$ cat src/rtl/intersection_phase_scheduler_if.sv
// Handshake bundle between the intersection scheduler and its environment:
// detector/button/override inputs and the per-approach light codes.
interface intersection_phase_scheduler_if;
  logic       ns_req;
  logic       ew_req;
  logic       ped_req;
  logic       manual_override;
  logic [1:0] manual_state;
  logic [1:0] ns_light;
  logic [1:0] ew_light;
  logic       walk;
  logic       ped_ack;
  logic [2:0] phase;

  modport master (
    output ns_req, ew_req, ped_req, manual_override, manual_state,
    input  ns_light, ew_light, walk, ped_ack, phase
  );

  modport slave (
    input  ns_req, ew_req, ped_req, manual_override, manual_state,
    output ns_light, ew_light, walk, ped_ack, phase
  );
endinterface

$ cat src/rtl/intersection_phase_scheduler.sv
// Two-approach intersection phase scheduler with all-red clearance and manual override.
// Optional pedestrian walk phase is built when PED_PHASE_EN is defined.
module intersection_phase_scheduler #(
  parameter int unsigned GREEN_CYCLES  = 20,
  parameter int unsigned MIN_GREEN     = 8,
  parameter int unsigned YELLOW_CYCLES = 4,
  parameter int unsigned ALLRED_CYCLES = 2,
  parameter int unsigned WALK_CYCLES   = 10
) (
  input  logic                          clk,
  input  logic                          reset,
  intersection_phase_scheduler_if.slave bus
);

  localparam int unsigned MAX_A   = (GREEN_CYCLES > MIN_GREEN) ? GREEN_CYCLES : MIN_GREEN;
  localparam int unsigned MAX_B   = (YELLOW_CYCLES > ALLRED_CYCLES) ? YELLOW_CYCLES : ALLRED_CYCLES;
  localparam int unsigned MAX_C   = (MAX_A > MAX_B) ? MAX_A : MAX_B;
  localparam int unsigned MAX_P   = (MAX_C > WALK_CYCLES) ? MAX_C : WALK_CYCLES;
  localparam int unsigned CNT_W   = $clog2(MAX_P) + 1;

  localparam logic [1:0] LIGHT_RED    = 2'b00;
  localparam logic [1:0] LIGHT_YELLOW = 2'b01;
  localparam logic [1:0] LIGHT_GREEN  = 2'b10;

  typedef enum logic [2:0] {
    S_NS_GREEN  = 3'd0,
    S_NS_YELLOW = 3'd1,
    S_ALLRED_A  = 3'd2,
    S_EW_GREEN  = 3'd3,
    S_EW_YELLOW = 3'd4,
    S_ALLRED_B  = 3'd5,
    S_PED_WALK  = 3'd6,
    S_MANUAL    = 3'd7
  } state_e;

  state_e             state_q, state_d;
  logic [CNT_W-1:0]   cnt_q, cnt_d;
  logic [CNT_W-1:0]   cnt_cap;
  logic               own_req, cross_req, demand, green_done;
  logic               walk_entry;
  logic               ped_pend_c, next_ew_c;
  logic [1:0]         ns_light_d, ew_light_d;
  logic               walk_d, ped_ack_d;

`ifdef PED_PHASE_EN
  logic ped_pend_q, ped_pend_d;
  logic next_ew_q, next_ew_d;

  assign ped_pend_c = ped_pend_q;
  assign next_ew_c  = next_ew_q;

  // Entry into the walk phase clears the latched request and records which green resumes.
  always_comb begin
    ped_pend_d = ped_pend_q | bus.ped_req;
    next_ew_d  = next_ew_q;
    if (walk_entry) begin
      ped_pend_d = 1'b0;
      next_ew_d  = (state_q == S_ALLRED_A);
    end
  end

  always_ff @(posedge clk) begin
    if (reset) begin
      ped_pend_q <= 1'b0;
      next_ew_q  <= 1'b0;
    end else begin
      ped_pend_q <= ped_pend_d;
      next_ew_q  <= next_ew_d;
    end
  end
`else
  logic unused_ped_req;

  assign unused_ped_req = bus.ped_req;
  assign ped_pend_c     = 1'b0;
  assign next_ew_c      = 1'b0;
`endif

  // State register and phase counter.
  always_ff @(posedge clk) begin
    if (reset) begin
      state_q <= S_ALLRED_B;
      cnt_q   <= '0;
    end else begin
      state_q <= state_d;
      cnt_q   <= cnt_d;
    end
  end

  // Next-state logic; override beats every normal transition.
  always_comb begin
    state_d    = state_q;
    own_req    = 1'b0;
    cross_req  = 1'b0;
    if (state_q == S_NS_GREEN) begin
      own_req   = bus.ns_req;
      cross_req = bus.ew_req;
    end else if (state_q == S_EW_GREEN) begin
      own_req   = bus.ew_req;
      cross_req = bus.ns_req;
    end
    demand     = cross_req | ped_pend_c;
    green_done = demand &&
                 ((!own_req && (cnt_q >= CNT_W'(MIN_GREEN - 1))) ||
                  (cnt_q >= CNT_W'(GREEN_CYCLES - 1)));

    unique case (state_q)
      S_NS_GREEN:  if (green_done) state_d = S_NS_YELLOW;
      S_NS_YELLOW: if (cnt_q >= CNT_W'(YELLOW_CYCLES - 1)) state_d = S_ALLRED_A;
      S_ALLRED_A:  if (cnt_q >= CNT_W'(ALLRED_CYCLES - 1))
                     state_d = ped_pend_c ? S_PED_WALK : S_EW_GREEN;
      S_EW_GREEN:  if (green_done) state_d = S_EW_YELLOW;
      S_EW_YELLOW: if (cnt_q >= CNT_W'(YELLOW_CYCLES - 1)) state_d = S_ALLRED_B;
      S_ALLRED_B:  if (cnt_q >= CNT_W'(ALLRED_CYCLES - 1))
                     state_d = ped_pend_c ? S_PED_WALK : S_NS_GREEN;
      S_PED_WALK:  if (cnt_q >= CNT_W'(WALK_CYCLES - 1))
                     state_d = next_ew_c ? S_EW_GREEN : S_NS_GREEN;
      S_MANUAL:    state_d = S_ALLRED_B;
      default:     state_d = S_ALLRED_B;
    endcase

    if (bus.manual_override) state_d = S_MANUAL;

    // Green rests with the counter pinned at the max-green threshold.
    cnt_cap = ((state_q == S_NS_GREEN) || (state_q == S_EW_GREEN)) ?
              CNT_W'(GREEN_CYCLES - 1) : '1;
    if (state_d != state_q) begin
      cnt_d = '0;
    end else if (cnt_q != cnt_cap) begin
      cnt_d = cnt_q + CNT_W'(1);
    end else begin
      cnt_d = cnt_q;
    end
  end

  assign walk_entry = (state_d == S_PED_WALK) && (state_q != S_PED_WALK);

  // Output decode of the state being entered, so lights change on the entry edge.
  always_comb begin
    ns_light_d = LIGHT_RED;
    ew_light_d = LIGHT_RED;
    walk_d     = 1'b0;
    ped_ack_d  = 1'b0;
    unique case (state_d)
      S_NS_GREEN:  ns_light_d = LIGHT_GREEN;
      S_NS_YELLOW: ns_light_d = LIGHT_YELLOW;
      S_EW_GREEN:  ew_light_d = LIGHT_GREEN;
      S_EW_YELLOW: ew_light_d = LIGHT_YELLOW;
      S_MANUAL:    ns_light_d = (bus.manual_state == 2'b11) ? LIGHT_RED : bus.manual_state;
      default:     ns_light_d = LIGHT_RED;
    endcase
`ifdef PED_PHASE_EN
    walk_d    = (state_d == S_PED_WALK);
    ped_ack_d = walk_entry;
`endif
  end

  always_ff @(posedge clk) begin
    if (reset) begin
      bus.ns_light <= LIGHT_RED;
      bus.ew_light <= LIGHT_RED;
      bus.walk     <= 1'b0;
      bus.ped_ack  <= 1'b0;
    end else begin
      bus.ns_light <= ns_light_d;
      bus.ew_light <= ew_light_d;
      bus.walk     <= walk_d;
      bus.ped_ack  <= ped_ack_d;
    end
  end

  assign bus.phase = state_q;

  // Safety: never two approaches non-red at once; walk only with all lights red.
  a_no_conflict: assert property (@(posedge clk) disable iff (reset)
    !((bus.ns_light != LIGHT_RED) && (bus.ew_light != LIGHT_RED)));
  a_walk_all_red: assert property (@(posedge clk) disable iff (reset)
    bus.walk |-> ((bus.ns_light == LIGHT_RED) && (bus.ew_light == LIGHT_RED)));

endmodule

$ cat src/flat_wrapper.sv
// flat-port wrapper written by rule: the top's interface ports become plain ports
module intersection_phase_scheduler_flat 
#(
  parameter int unsigned GREEN_CYCLES  = 20,
  parameter int unsigned MIN_GREEN     = 8,
  parameter int unsigned YELLOW_CYCLES = 4,
  parameter int unsigned ALLRED_CYCLES = 2,
  parameter int unsigned WALK_CYCLES   = 10
)
  (clk, reset, bus_ns_req, bus_ew_req, bus_ped_req, bus_manual_override, bus_manual_state, bus_ns_light, bus_ew_light, bus_walk, bus_ped_ack, bus_phase);
  intersection_phase_scheduler_if bus_i ();
  input  logic clk;
  input  logic reset;
  input wire logic [$bits(bus_i.ns_req)-1:0] bus_ns_req;
  input wire logic [$bits(bus_i.ew_req)-1:0] bus_ew_req;
  input wire logic [$bits(bus_i.ped_req)-1:0] bus_ped_req;
  input wire logic [$bits(bus_i.manual_override)-1:0] bus_manual_override;
  input wire logic [$bits(bus_i.manual_state)-1:0] bus_manual_state;
  output wire logic [$bits(bus_i.ns_light)-1:0] bus_ns_light;
  output wire logic [$bits(bus_i.ew_light)-1:0] bus_ew_light;
  output wire logic [$bits(bus_i.walk)-1:0] bus_walk;
  output wire logic [$bits(bus_i.ped_ack)-1:0] bus_ped_ack;
  output wire logic [$bits(bus_i.phase)-1:0] bus_phase;
  assign bus_i.ns_req = bus_ns_req;
  assign bus_i.ew_req = bus_ew_req;
  assign bus_i.ped_req = bus_ped_req;
  assign bus_i.manual_override = bus_manual_override;
  assign bus_i.manual_state = bus_manual_state;
  assign bus_ns_light = bus_i.ns_light;
  assign bus_ew_light = bus_i.ew_light;
  assign bus_walk = bus_i.walk;
  assign bus_ped_ack = bus_i.ped_ack;
  assign bus_phase = bus_i.phase;
  intersection_phase_scheduler #(.GREEN_CYCLES(GREEN_CYCLES), .MIN_GREEN(MIN_GREEN), .YELLOW_CYCLES(YELLOW_CYCLES), .ALLRED_CYCLES(ALLRED_CYCLES), .WALK_CYCLES(WALK_CYCLES)) u_core (.clk(clk), .reset(reset), .bus(bus_i));
endmodule
$ cat config.mk
export PLATFORM = ihp-sg13g2
export DESIGN_NAME = intersection_phase_scheduler_flat
export DESIGN_NICKNAME = d
export VERILOG_FILES = /design/src/rtl/intersection_phase_scheduler_if.sv /design/src/rtl/intersection_phase_scheduler.sv /design/src/flat_wrapper.sv
export SDC_FILE = /design/constraint.sdc
export NUM_CORES = 1
export LEC_CHECK = 0
export BUFFER_PORTS_ARGS = -buffer_cell sg13g2_buf_2
export CAP_MARGIN = 20
export CORE_AREA = 30 30 93 96
export CTS_CLUSTER_SIZE = 4
export DETAILED_ROUTE_END_ITERATION = 6
export DIE_AREA = 0 0 123 126
export PLACE_DENSITY = 0.66
export SLEW_MARGIN = 20
export SYNTH_ARGS = -nofsm -noshare
export SYNTH_HDL_FRONTEND = slang
export SYNTH_SLANG_ARGS = --single-unit
$ cat constraint.sdc
create_clock -name clk -period 1.5 [get_ports clk]
set_input_delay 0.3 -clock clk [delete_from_list [all_inputs] [get_ports clk]]
set_output_delay 0.3 -clock clk [all_outputs]
set_load 0.005 [all_outputs]
**Word-level counts from Yosys, hierarchy flattened**

Index checks and enable logic that the tools add are counted.

- Register bits after elaboration: 13
- Bits of input ports: 8
- Output and inout port bits: 9

- Reductions and logical operators: 8
- $add $sub $neg: 1
- Multiplexer cells: 17
- Order comparisons: 5
- Equality and inequality tests: 14

Operators with widths:

| cell | number |
|---|---|
| $mux 3 | 8 |
| $pmux 3 s8 | 1 |
| $eq 3x3->1 const B | 6 |
| $eq 3x2->1 const B | 3 |
| $add 6x1->6 const B | 1 |
| $eq 3x1->1 const B | 2 |
| $ge 6x1->1 const B | 1 |
| $ge 6x2->1 const B | 1 |
| $ge 6x3->1 const B | 1 |
| $ge 6x4->1 const B | 1 |
| $ge 6x5->1 const B | 1 |
| $logic_not 3->1 | 2 |
| $mux 6 | 1 |
| $ne 6x6->1 | 1 |
| $pmux 2 s3 | 1 |
| $mux 1 | 4 |
| $pmux 2 s2 | 1 |
| $ne 3x3->1 | 1 |
| $eq 2x2->1 const B | 1 |
| $logic_and 1x1->1 | 2 |
| $logic_or 1x1->1 | 2 |
| $mux 2 | 1 |
| $reduce_or 2->1 | 1 |
| $logic_not 1->1 | 1 |

**Logic depth before layout (Yosys ltp)**

Gate-level depths: netlist of the first run.

- Depth after elaboration: 12
- Depth in mapped cells: 7
- Depth with buffers taken out: 6

**Least setup slack after synthesis of the first run**

No wires, ideal clock.

- Path kind: reg-to-reg
- From: reg u_core.cnt_q[5]
- To: reg u_core.cnt_q[2]
- Clock period less this slack: 1.329 ns
- Arrival time: 1.186 ns
- Data required time: 1.357 ns
- Stages on the path, launching flop included: 8
- Slack: 0.171 ns
- Cells stage by stage: dfrbpq_1 buf_16 nor4_2 nand2_1 a22oi_1 a21o_1 nand4_1 nor4_1

- Word-level cells in the longest chain between the ends: 9
- Elaborated cells on any way between the ends: 20
- Those cells by class: order compare: 5; eq/ne: 2; mux: 9; reduce/logical: 4

RTL lines:

| element | line | text |
|---|---|---|
| from (decl) | intersection_phase_scheduler.sv:37 | `logic [CNT_W-1:0] cnt_q, cnt_d;` |
| from (signal assigned) | intersection_phase_scheduler.sv:86 | `cnt_q <= cnt_d;` |
| $ge 6x3->1 | intersection_phase_scheduler.sv:104 | `((!own_req && (cnt_q >= CNT_W'(MIN_GREEN - 1))) \|\|` |
| $logic_and 1x1->1 | intersection_phase_scheduler.sv:104 |  |
| $logic_or 1x1->1 | intersection_phase_scheduler.sv:104 |  |
| $logic_and 1x1->1 | intersection_phase_scheduler.sv:103 | `green_done = demand &&` |
| $mux 3 (on tied branches) | intersection_phase_scheduler.sv:112, intersection_phase_scheduler.sv:108 |  |
| $pmux 3 s8 | intersection_phase_scheduler.sv:107 | `unique case (state_q)` |
| $mux 3 | intersection_phase_scheduler.sv:122 | `if (bus.manual_override) state_d = S_MANUAL;` |
| $ne 3x3->1 | intersection_phase_scheduler.sv:127 | `if (state_d != state_q) begin` |
| $reduce_or 2->1 (no line) | - |  |

Several ways; a longest one is shown, not always the timed one.
A chain may end at the register's enable or synchronous reset.

**Final worst setup path of the first run**

- From: reg u_core.cnt_q[3]
- To: reg u_core.cnt_q[2]

Same word-level chain as after synthesis.

==> flow_metrics.py, run 1 <==
metrics = {
    "floorplanning": {
        "dieWidth_um": 123,
        "core-area_mm2": 0.00401,
        "floorplan.initialDensity": 0.467,
        "ios": 17,
        "fp.dieH_um": 126,
        "taps": 0,
        "std_cell_rows": 17,
        "dieArea_mm2": 0.0155,
    },
    "setup_path": {
        "cp-end-kind": "register",
        "slowest_delay_ns": 0.21,
        "arrival_ns": 1.45,
        "path_class": "register to register",
        "crit_fanout": 6,
        "required_ns": 1.54,
        "startpoint_type": "register",
        "cp_cell_sequence": "nor4_2 -> buf_2 -> a21oi_2 -> a22oi_1 -> a21o_1 -> nand4_1 -> buf_2 -> nor4_2",
        "critPathSlowestCell": "dfrbpq_1",
    },
    "clocking": {
        "clkLatencyLatePin_ns": 0.17,
        "cts_hold_buf": 0,
        "clk_pin_slew_worst_paths_ns": 0.08,
        "htreeDepth": 1,
        "root_buffer": "buf_2",
        "cts_max_path_buffers": 2,
        "cts_tree": "built",
        "cts_inserted_buffers": 3,
        "cts_sinks": 13,
    },
    "power": {
        "p_per_area_mw_per_mm2": 324,
        "switching_power_w": 0.000148,
        "p_comb_frac": 0.160,
        "p_leak_nw": 117,
        "vdd_drop_max_uv": 1950,
        "p_int_w": 0.000567,
        "clkPwrFrac": 0.162,
        "swShare": 0.207,
        "seqPwrFrac": 0.678,
    },
    "grt": {
        "grt_overflow": 0,
        "track_usage": 0.0341,
        "grt_max_degree": 9,
        "grt_pass1_vias": 1079,
        "grt_pass1_wl_um": 6160,
        "antenna_found_initial": 0,
    },
    "drt": {
        "wl_metal2_um": 1950,
        "via_count": 1079,
        "finalWirelength_um": 3890,
        "firstDrtPassIters": 4,
        "dr_wl_metal4_um": 84,
        "metal3_wirelength_um": 1860,
        "top_layer_used": "Metal4",
        "drtIter0Drc": 43,
        "ant_nets": 0,
        "wl_per_cell_um": 21.3,
        "drc_errors": 0,
        "vias_per_cell": 5.90,
    },
    "placed_design": {
        "postPlaceCellArea_mm2": 0.00210,
        "dpl.hpwl_um": 3100,
        "port-buffer-count": 13,
        "place.gp.congestion": 0.493,
    },
    "outcome": {
        "status": "finished, final reports clean",
    },
    "yosys": {
        "ys_warn_count": 1,
        "synth-seq-area-share": 0.340,
        "yosysUniqueCellTypes": 31,
        "synth_mux_area_frac": 0.00970,
        "synth_comb_area_leader": "simple AND/OR/NAND/NOR gates",
        "syn_area_per_cell_um2": 13.6,
        "ys_ff_latch": 13,
        "synth-simple-area-share": 0.379,
        "syn_inst": 138,
        "synth_compound_area_frac": 0.181,
        "netlist_area_mm2": 0.00187,
        "synth_xor_area_frac": 0,
    },
    "sta": {
        "period_needed_ns": 1.41,
        "worst_pin_slew_ns": 0.231,
        "hold_slack_ns": 0.281,
        "fmax_mhz": 711,
        "finalClockSkew_ns": 0.00716,
        "setup_violations": 0,
        "hold_viol_final": 0,
        "drv_fanout": 0,
        "fin_crit_sh": 0.938,
        "relSlewSlack": 0.908,
        "drv_slew": 0,
    },
    "final_layout": {
        "final_common_cell": "buf_1",
        "diodes": 0,
        "fin_util": 0.551,
        "final_nets": 192,
        "fin_area_mm2": 0.00221,
        "area_delta_synth_final_pct": 18.0,
        "drive_above_1_share": 0.148,
        "layout_common_cells": "buf_1 (20), buf_2 (19), nand2_1 (13), tiehi (13), dfrbpq_1 (12)",
    },
    "worst_hold_path": {
        "hp-class": "input port to register",
    },
    "job": {
        "maxCapViolations": 0,
    },
}
[cells in the mapped netlist]
cell	number	area [um2]
inv_1	7	38.1
or4_1	1	14.5
nand3b_1	2	25.4
a21oi_2	1	14.5
tielo	1	7.26
nand3_1	6	54.4
nor2_1	8	58.1
a21o_1	3	38.1
mux2_1	1	18.1
a21oi_1	10	90.7
nand2b_1	2	18.1
buf_2	1	9.07
or2_1	5	45.4
nand2_1	13	94.3
nor2b_1	8	72.6
or3_1	3	38.1
a22oi_1	3	32.5
nor3_1	7	63.5
nor4_2	1	21.8
buf_1	5	36.3
and3_1	2	25.4
dfrbpq_1	13	637
nor4_1	5	54.4
a221oi_1	5	72.6
buf_16	1	45.4
nand4_1	5	54.4
tiehi	1	7.26
o21ai_1	10	90.7
and4_1	1	14.5
and2_1	6	54.4
buf_8	1	23.6
[cell type report]
cell class,count,area (um2)
Clock buffer,3,27.2
Tie cell,15,109
Clock inverter,1,5.44
Sequential cell,13,639
Timing Repair Buffer,36,290
Fill cell,258,1800
Multi-Input combinational cell,108,1100
Inverter,7,38.1
[worst paths after layout]
check | from | endpoint | slack [ns] | depth (start not counted)
worst min register to register | u_core.cnt_q[1] | u_core.cnt_q[0] | 0.40 | 2
worst max-delay path | u_core.cnt_q[3] | u_core.cnt_q[2] | 0.09 | 8
worst max register to register | u_core.cnt_q[3] | u_core.cnt_q[2] | 0.09 | 8
worst min-delay path | reset | u_core.bus.phase[1] | 0.28 | 2
[stage by stage]
stage | instances | setup WS [ns] | setup TNS, ns | power [W]
6_report | 183 | 0.0930 | 0 | 0.000715
5_1_grt | 183 | -0.0220 | -0.0285 | 0.000745
4_1_cts | 178 | 0.00109 | 0 | 0.000713
3_5_place_dp | 174 | 0.0311 | 0 | 0.000600
3_3_place_gp | 174 | 0.0795 | 0 | 0.000598
2_1_floorplan | 151 | 0.171 | 0 | 0.000563
[sequential cells by signal (all words and copies together) (netlist names)]
| name | flops |
|---|---|
| u_core.bus.phase | 3 |
| u_core.cnt_q | 6 |
| u_core.bus.ew_light | 2 |
| u_core.bus.ns_light | 2 |
[power by group through the flow]
stage	Combinational [W]	Sequential [W]	Clock [W]
detailed placement	0.000106	0.000494	0
global route	0.000128	0.000484	0.000132
finish	0.000114	0.000485	0.000116
global placement	0.000104	0.000494	0
floorplan	0.0000716	0.000491	0
CTS	0.000107	0.000483	0.000123
[routing by layer]
metal | global-route usage | up-vias
Metal3 | 0.0556 | 22
Metal1 | - | 578
Metal5 | 0 | -
Metal2 | 0.0846 | 479
Metal4 | 0 | 0
[worst max-delay path: cells and delay by family, from the launching register on]
family,cells,cell delay (ns)
buffers and inverters,2,0.27
DFF,1,0.21
and+or+nand+nor,3,0.45
AOI/OAI and AO/OA,3,0.35
[repair_timing]
item / 4_1_cts / 5_1_grt
pin swaps: 1 / 3
gates resized for setup: 0 / 9
setup buffers: 0 / 5
setup endpoints to repair: 1 / 8
[kinds of logic after synthesis]
group | Yosys count
buffers and inverters | 15
other | 2
flip-flops | 13
multiplexers | 1
AO/OA/AOI/OAI | 32
AND/OR/NAND/NOR | 75
No activity file was read; power rests on OpenSTA's default activity.
==> run 2: changes to the inputs <==
ABC_AREA = 1   (was not set)
PLACE_DENSITY = 0.61   (was 0.66)
REMOVE_ABC_BUFFERS = 1   (was not set)
==> flow_metrics.py, run 2 <==
metrics = {
    "outcome": {
        "status": "finished, final reports clean",
    },
    "yosys": {
        "yosys.area.top_type": "dfrbpq_1",
        "yosysUniqueCellTypes": 26,
        "synth-seq-area-share": 0.374,
        "syn_inst": 135,
        "ys_ff_latch": 13,
        "ys_warn_count": 1,
        "synth_flop_cell": "dfrbpq_1",
        "synth_common_cells": "nand2_1 (28), inv_1 (17), nand3_1 (17), dfrbpq_1 (13), nor3_1 (11)",
        "yosys.area.top_type_share": 0.374,
        "netlist_area_mm2": 0.00170,
        "syn_area_per_cell_um2": 12.6,
        "yosysMostFrequentCell": "nand2_1",
        "synth_area_leaders": "dfrbpq_1 (37%), nand2_1 (12%), nand3_1 (9.1%)",
    },
    "power": {
        "finalPower_w": 0.000734,
        "vdd_drop_max_uv": 3580,
        "p_leak_nw": 134,
        "p_per_area_mw_per_mm2": 381,
    },
    "sta": {
        "hold_viol_final": 0,
        "finalClockSkew_ns": 0.0101,
        "fmax_mhz": 745,
        "relSlewSlack": 0.934,
        "drv_slew": 0,
        "drv_fanout": 0,
        "rsz0062_at_grt": "no",
        "setup_violations": 0,
        "tns_ns": 0,
        "hold_slack_ns": 0.238,
        "worst_pin_slew_ns": 0.165,
        "period_needed_ns": 1.34,
        "fin_crit_sh": 0.895,
    },
    "drt": {
        "firstDrtPassIters": 4,
        "wl_metal2_um": 1710,
        "ant_nets": 0,
        "vias_per_cell": 5.40,
        "via_count": 908,
        "drc_errors": 0,
        "metal3_wirelength_um": 1310,
        "drtIter0Drc": 46,
        "wl_per_cell_um": 18.4,
        "finalWirelength_um": 3100,
        "dr_wl_metal4_um": 72,
    },
    "clocking": {
        "cts_inserted_buffers": 3,
        "clkLatencyLatePin_ns": 0.18,
        "htreeDepth": 1,
        "root_buffer": "buf_2",
        "cts_sinks": 13,
        "cts_tree": "built",
        "clk_pin_slew_worst_paths_ns": 0.09,
        "cts_max_path_buffers": 2,
    },
    "floorplanning": {
        "ios": 17,
        "std_cell_rows": 17,
        "taps": 0,
        "dieArea_mm2": 0.0155,
        "floorplan.initialDensity": 0.425,
        "fp.dieH_um": 126,
        "dieWidth_um": 123,
        "core-area_mm2": 0.00401,
    },
    "setup_path": {
        "r2r-end": "u_core.cnt_q[0]",
        "rr_worst_depth": 9,
        "rrSetupSlack_ns": 0.16,
        "crit_fanout": 6,
        "cp-end-kind": "register",
        "startpoint_type": "register",
        "arrival_ns": 1.40,
        "setup.worst_path.start": "u_core.cnt_q[5]",
        "required_ns": 1.56,
        "path_class": "register to register",
        "reg2reg_from": "u_core.cnt_q[5]",
    },
    "final_layout": {
        "area_delta_synth_final_pct": 13.0,
        "fin_area_mm2": 0.00193,
        "final_common_cell": "nand2_1",
        "diodes": 0,
        "regMostFlops": "u_core.cnt_q",
        "drive_above_1_share": 0.161,
        "layout_common_cells": "nand2_1 (28), inv_1 (18), nand3_1 (17)",
        "fillers": 257,
        "largest_reg_flops": 6,
        "final_nets": 177,
    },
    "worst_hold_path": {
        "whs_endpoint": "u_core.bus.phase[1]",
        "min_from": "reset",
        "hp-class": "input port to register",
        "min_path_cells": 2,
    },
    "grt": {
        "grt_max_degree": 9,
        "antenna_found_initial": 0,
        "grt_pass1_vias": 854,
        "track_usage": 0.0282,
        "grt_pass1_wl_um": 5030,
        "grt_overflow": 0,
    },
    "job": {
        "maxCapViolations": 0,
    },
    "placed_design": {
        "port-buffer-count": 13,
        "dpl.hpwl_um": 2540,
        "postPlaceCellArea_mm2": 0.00188,
        "place.gp.congestion": 0.498,
    },
}
run 2: changes by cell type after synthesis, moves of 5 or more:
cell / previous run / this run
nor2b_1: 8 / 2
a221oi_1: 5 / 0
inv_1: 7 / 17
nor2_2: 0 / 5
nand2_1: 13 / 28
and2_1: 6 / 1
o21ai_1: 10 / 4
nand3_1: 6 / 17
a21oi_1: 10 / 3
run 2: critical path: stages, from the launching register on:
cell and delay [ns]:
dfrbpq_1 0.25, nor2_2 0.13, nand3_1 0.13, nand2_1 0.06
nand3_1 0.10, nor2_2 0.08, nand3_1 0.14, xnor2_1 0.14
buf_4 0.10, nor3_1 0.08
run 2: worst max path at each step:
stage	endpoint	slack, ns	cells after the start
finish	u_core.cnt_q[0]	0.16	9
global route	u_core.cnt_q[0]	0.01	10
CTS	u_core.cnt_q[0]	0.10	9
detailed placement	u_core.cnt_q[0]	0.12	8
global placement	u_core.cnt_q[0]	0.17	8
floorplan	u_core.cnt_q[0]	0.32	7
run 2: cell families after synthesis:
family | share of synthesized area
AOI/OAI and AO/OA | 0.0522
xor gates and xnor gates | 0.0256
buffers and inverters | 0.108
DFF | 0.374
other | 0.00852
and+or+nand+nor | 0.432
run 2: repair_timing:
item,CTS,global route
resized for setup,0,1
hold buffers,0,0
endpoints found under the setup margin,0,6
setup buffers,0,1
hold endpoints to repair,0,0
run 2: layer usage:
| metal | share of wire | track usage |
|---|---|---|
| Metal3 | 0.42 | 0.0425 |
| Metal5 | 0 | 0 |
| Metal4 | 0.023 | 0 |
| Metal2 | 0.55 | 0.0744 |
run 2: per-stage QoR:
step                setup WS (ns)   util  std cells
floorplan                   0.317      -        144
global placement            0.171  0.468        163
detailed placement          0.119  0.468        163
CTS                         0.103  0.476        167
global route               0.0123  0.480        168
finish                      0.157  0.480        168
run 2: area by class of cell:
class	instances	area [um2]	area share
multi-input cells	98	869	0.451
clock buffers	3	27.2	0.0141
clock inverters	1	5.44	0.00283
repair buffers	20	176	0.0914
flip-flops and latches	13	639	0.332
inverters	18	99.8	0.0518
tie cells	15	109	0.0566
run 2: power breakdown:
group / total, W / internal [W] / switching [W]
Sequential: 0.000492 / 0.000480 / 0.0000124
Clock: 0.000119 / 0.0000425 / 0.0000768
Combinational: 0.000122 / 0.0000506 / 0.0000715
Total: 0.000734 / 0.000573 / 0.000161
==> run 3: changes to the inputs <==
BUFFER_PORTS_ARGS = -buffer_cell sg13g2_buf_4   (was -buffer_cell sg13g2_buf_2)
CORE_AREA = not set   (was 30 30 93 96)
CORE_UTILIZATION = 30   (was not set)
DIE_AREA = not set   (was 0 0 123 126)
PLACE_DENSITY = 0.44   (was 0.61)
==> flow_metrics.py, run 3 (synthesized netlist as in run 2, its figures left out) <==
metrics = {
    "outcome": {
        "status": "finished, final reports clean",
    },
    "power": {
        "vdd_drop_max_uv": 1960,
        "p_per_area_mw_per_mm2": 389,
        "p_leak_nw": 212,
    },
    "setup_path": {
        "arrival_ns": 1.37,
        "required_ns": 1.55,
        "cp_cell_sequence": "buf_1 -> inv_1 -> nand2_1 -> nor2_1 -> a21oi_2 -> nand2_1 -> nand2_2 -> nand3_1 -> xnor2_1 -> buf_4 -> nor3_1",
        "slowest_delay_ns": 0.26,
        "path_class": "register to register",
        "startpoint_type": "register",
        "critPathSlowestCell": "dfrbpq_1",
        "cp-end-kind": "register",
        "critPathMostFrequentCell": "nand2_1",
        "crit_fanout": 6,
    },
    "floorplanning": {
        "fp.dieH_um": 110,
        "std_cell_rows": 19,
        "taps": 0,
        "floorplan.initialDensity": 0.317,
        "core-area_mm2": 0.00538,
        "dieWidth_um": 110,
        "ios": 17,
        "dieArea_mm2": 0.0122,
    },
    "drt": {
        "finalWirelength_um": 2990,
        "drc_errors": 0,
        "firstDrtPassIters": 4,
        "metal3_wirelength_um": 1480,
        "via_count": 889,
        "drtIter0Drc": 37,
        "wl_per_cell_um": 17.8,
        "vias_per_cell": 5.29,
        "top_layer_used": "Metal4",
        "ant_nets": 0,
        "dr_wl_metal4_um": 35,
        "wl_metal2_um": 1480,
    },
    "final_layout": {
        "fin_util": 0.374,
        "layout_common_cells": "nand2_1 (28), inv_1 (18), nand3_1 (17), buf_4 (17), tiehi (13)",
        "largest_reg_flops": 6,
        "instances_no_fill": 168,
        "final_common_cell": "nand2_1",
        "diodes": 0,
        "fin_area_mm2": 0.00201,
        "final_nets": 177,
        "area_delta_synth_final_pct": 18.1,
        "regMostFlops": "u_core.cnt_q",
        "drive_above_1_share": 0.161,
    },
    "placed_design": {
        "post-place-cells": 163,
        "place.gp.congestion": 0.467,
        "postPlaceCellArea_mm2": 0.00195,
        "port-buffer-count": 13,
        "dpl.hpwl_um": 2450,
    },
    "clocking": {
        "cts_max_path_buffers": 2,
        "cts_tree": "built",
        "cts_hold_buf": 0,
        "htreeDepth": 1,
        "cts_inserted_buffers": 3,
        "root_buffer": "buf_4",
        "clkLatencyLatePin_ns": 0.18,
        "clk_pin_slew_worst_paths_ns": 0.05,
        "cts_sinks": 13,
    },
    "sta": {
        "fmax_mhz": 755,
        "worst_pin_slew_ns": 0.156,
        "fin_crit_sh": 0.884,
        "drv_fanout": 0,
        "period_needed_ns": 1.33,
        "hold_viol_final": 0,
        "rsz0062_at_grt": "no",
        "relSlewSlack": 0.938,
        "tns_ns": 0,
        "drv_slew": 0,
        "setup_violations": 0,
        "finalClockSkew_ns": 0.00464,
    },
    "grt": {
        "track_usage": 0.0363,
        "antenna_found_initial": 0,
        "grt_max_degree": 9,
        "grt_overflow": 0,
        "grt_pass1_vias": 907,
        "grt_pass1_wl_um": 4980,
    },
    "worst_hold_path": {
        "hp-class": "input port to register",
    },
    "job": {
        "maxCapViolations": 0,
    },
}
==> run 3: cell types whose count changed in the layout (fill, tap and decap cells not counted) <==
cell   before  now
buf_2      16    0
buf_4       1   17
==> run 3: metrics by stage <==
step	setup slack (ns)	hold WS (ns)	power, W
detailed placement	0.113	0.392	0.000626
global placement	0.119	0.380	0.000628
floorplan	0.317	0.349	0.000576
finish	0.175	0.254	0.000782
CTS	0.105	0.250	0.000787
global route	0.0174	0.246	0.000829
==> run 3: final cells by class <==
cell class              count  area (um2)
fillers                   382        3370
multi-input cells          98         869
flip-flops and latches     13         639
repair buffers             20         247
tie cells                  15         109
inverters                  18        99.8
clock buffers               3        43.5
clock inverters             1        5.44
==> run 3: repair_timing <==
item	4_1_cts	5_1_grt
setup buffers	0	1
endpoints found under the setup margin	0	5
resized for setup	0	1
==> run 3: path summary, 6_finish.rpt <==
check	startpoint	endpoint	slack (ns)	depth (start not counted)
max	u_core.cnt_q[3]	u_core.cnt_q[1]	0.17	11
min	reset	u_core.bus.phase[1]	0.25	2
max reg2reg	u_core.cnt_q[3]	u_core.cnt_q[1]	0.17	11
min reg2reg	u_core.cnt_q[5]	u_core.cnt_q[5]	0.37	2
==> run 3: layer usage <==
metal   up-vias  GRT usage
Metal5        -          0
Metal4        0          0
Metal3       10     0.0639
Metal2      385     0.0835
Metal1      494          -
==> run 3: critical path: cells and delay by family (launching register included) <==
kind,cells,cell delay (ns)
and+or+nand+nor,6,0.41
DFF,1,0.26
xor gates and xnor gates,1,0.13
buffers and inverters,3,0.31
AOI/OAI and AO/OA,1,0.09
==> run 3: power breakdown <==
part           switching (W)  internal [W]  total [W]
logic              0.0000714     0.0000585   0.000130
clock network      0.0000790     0.0000759   0.000155
registers          0.0000130      0.000484   0.000497
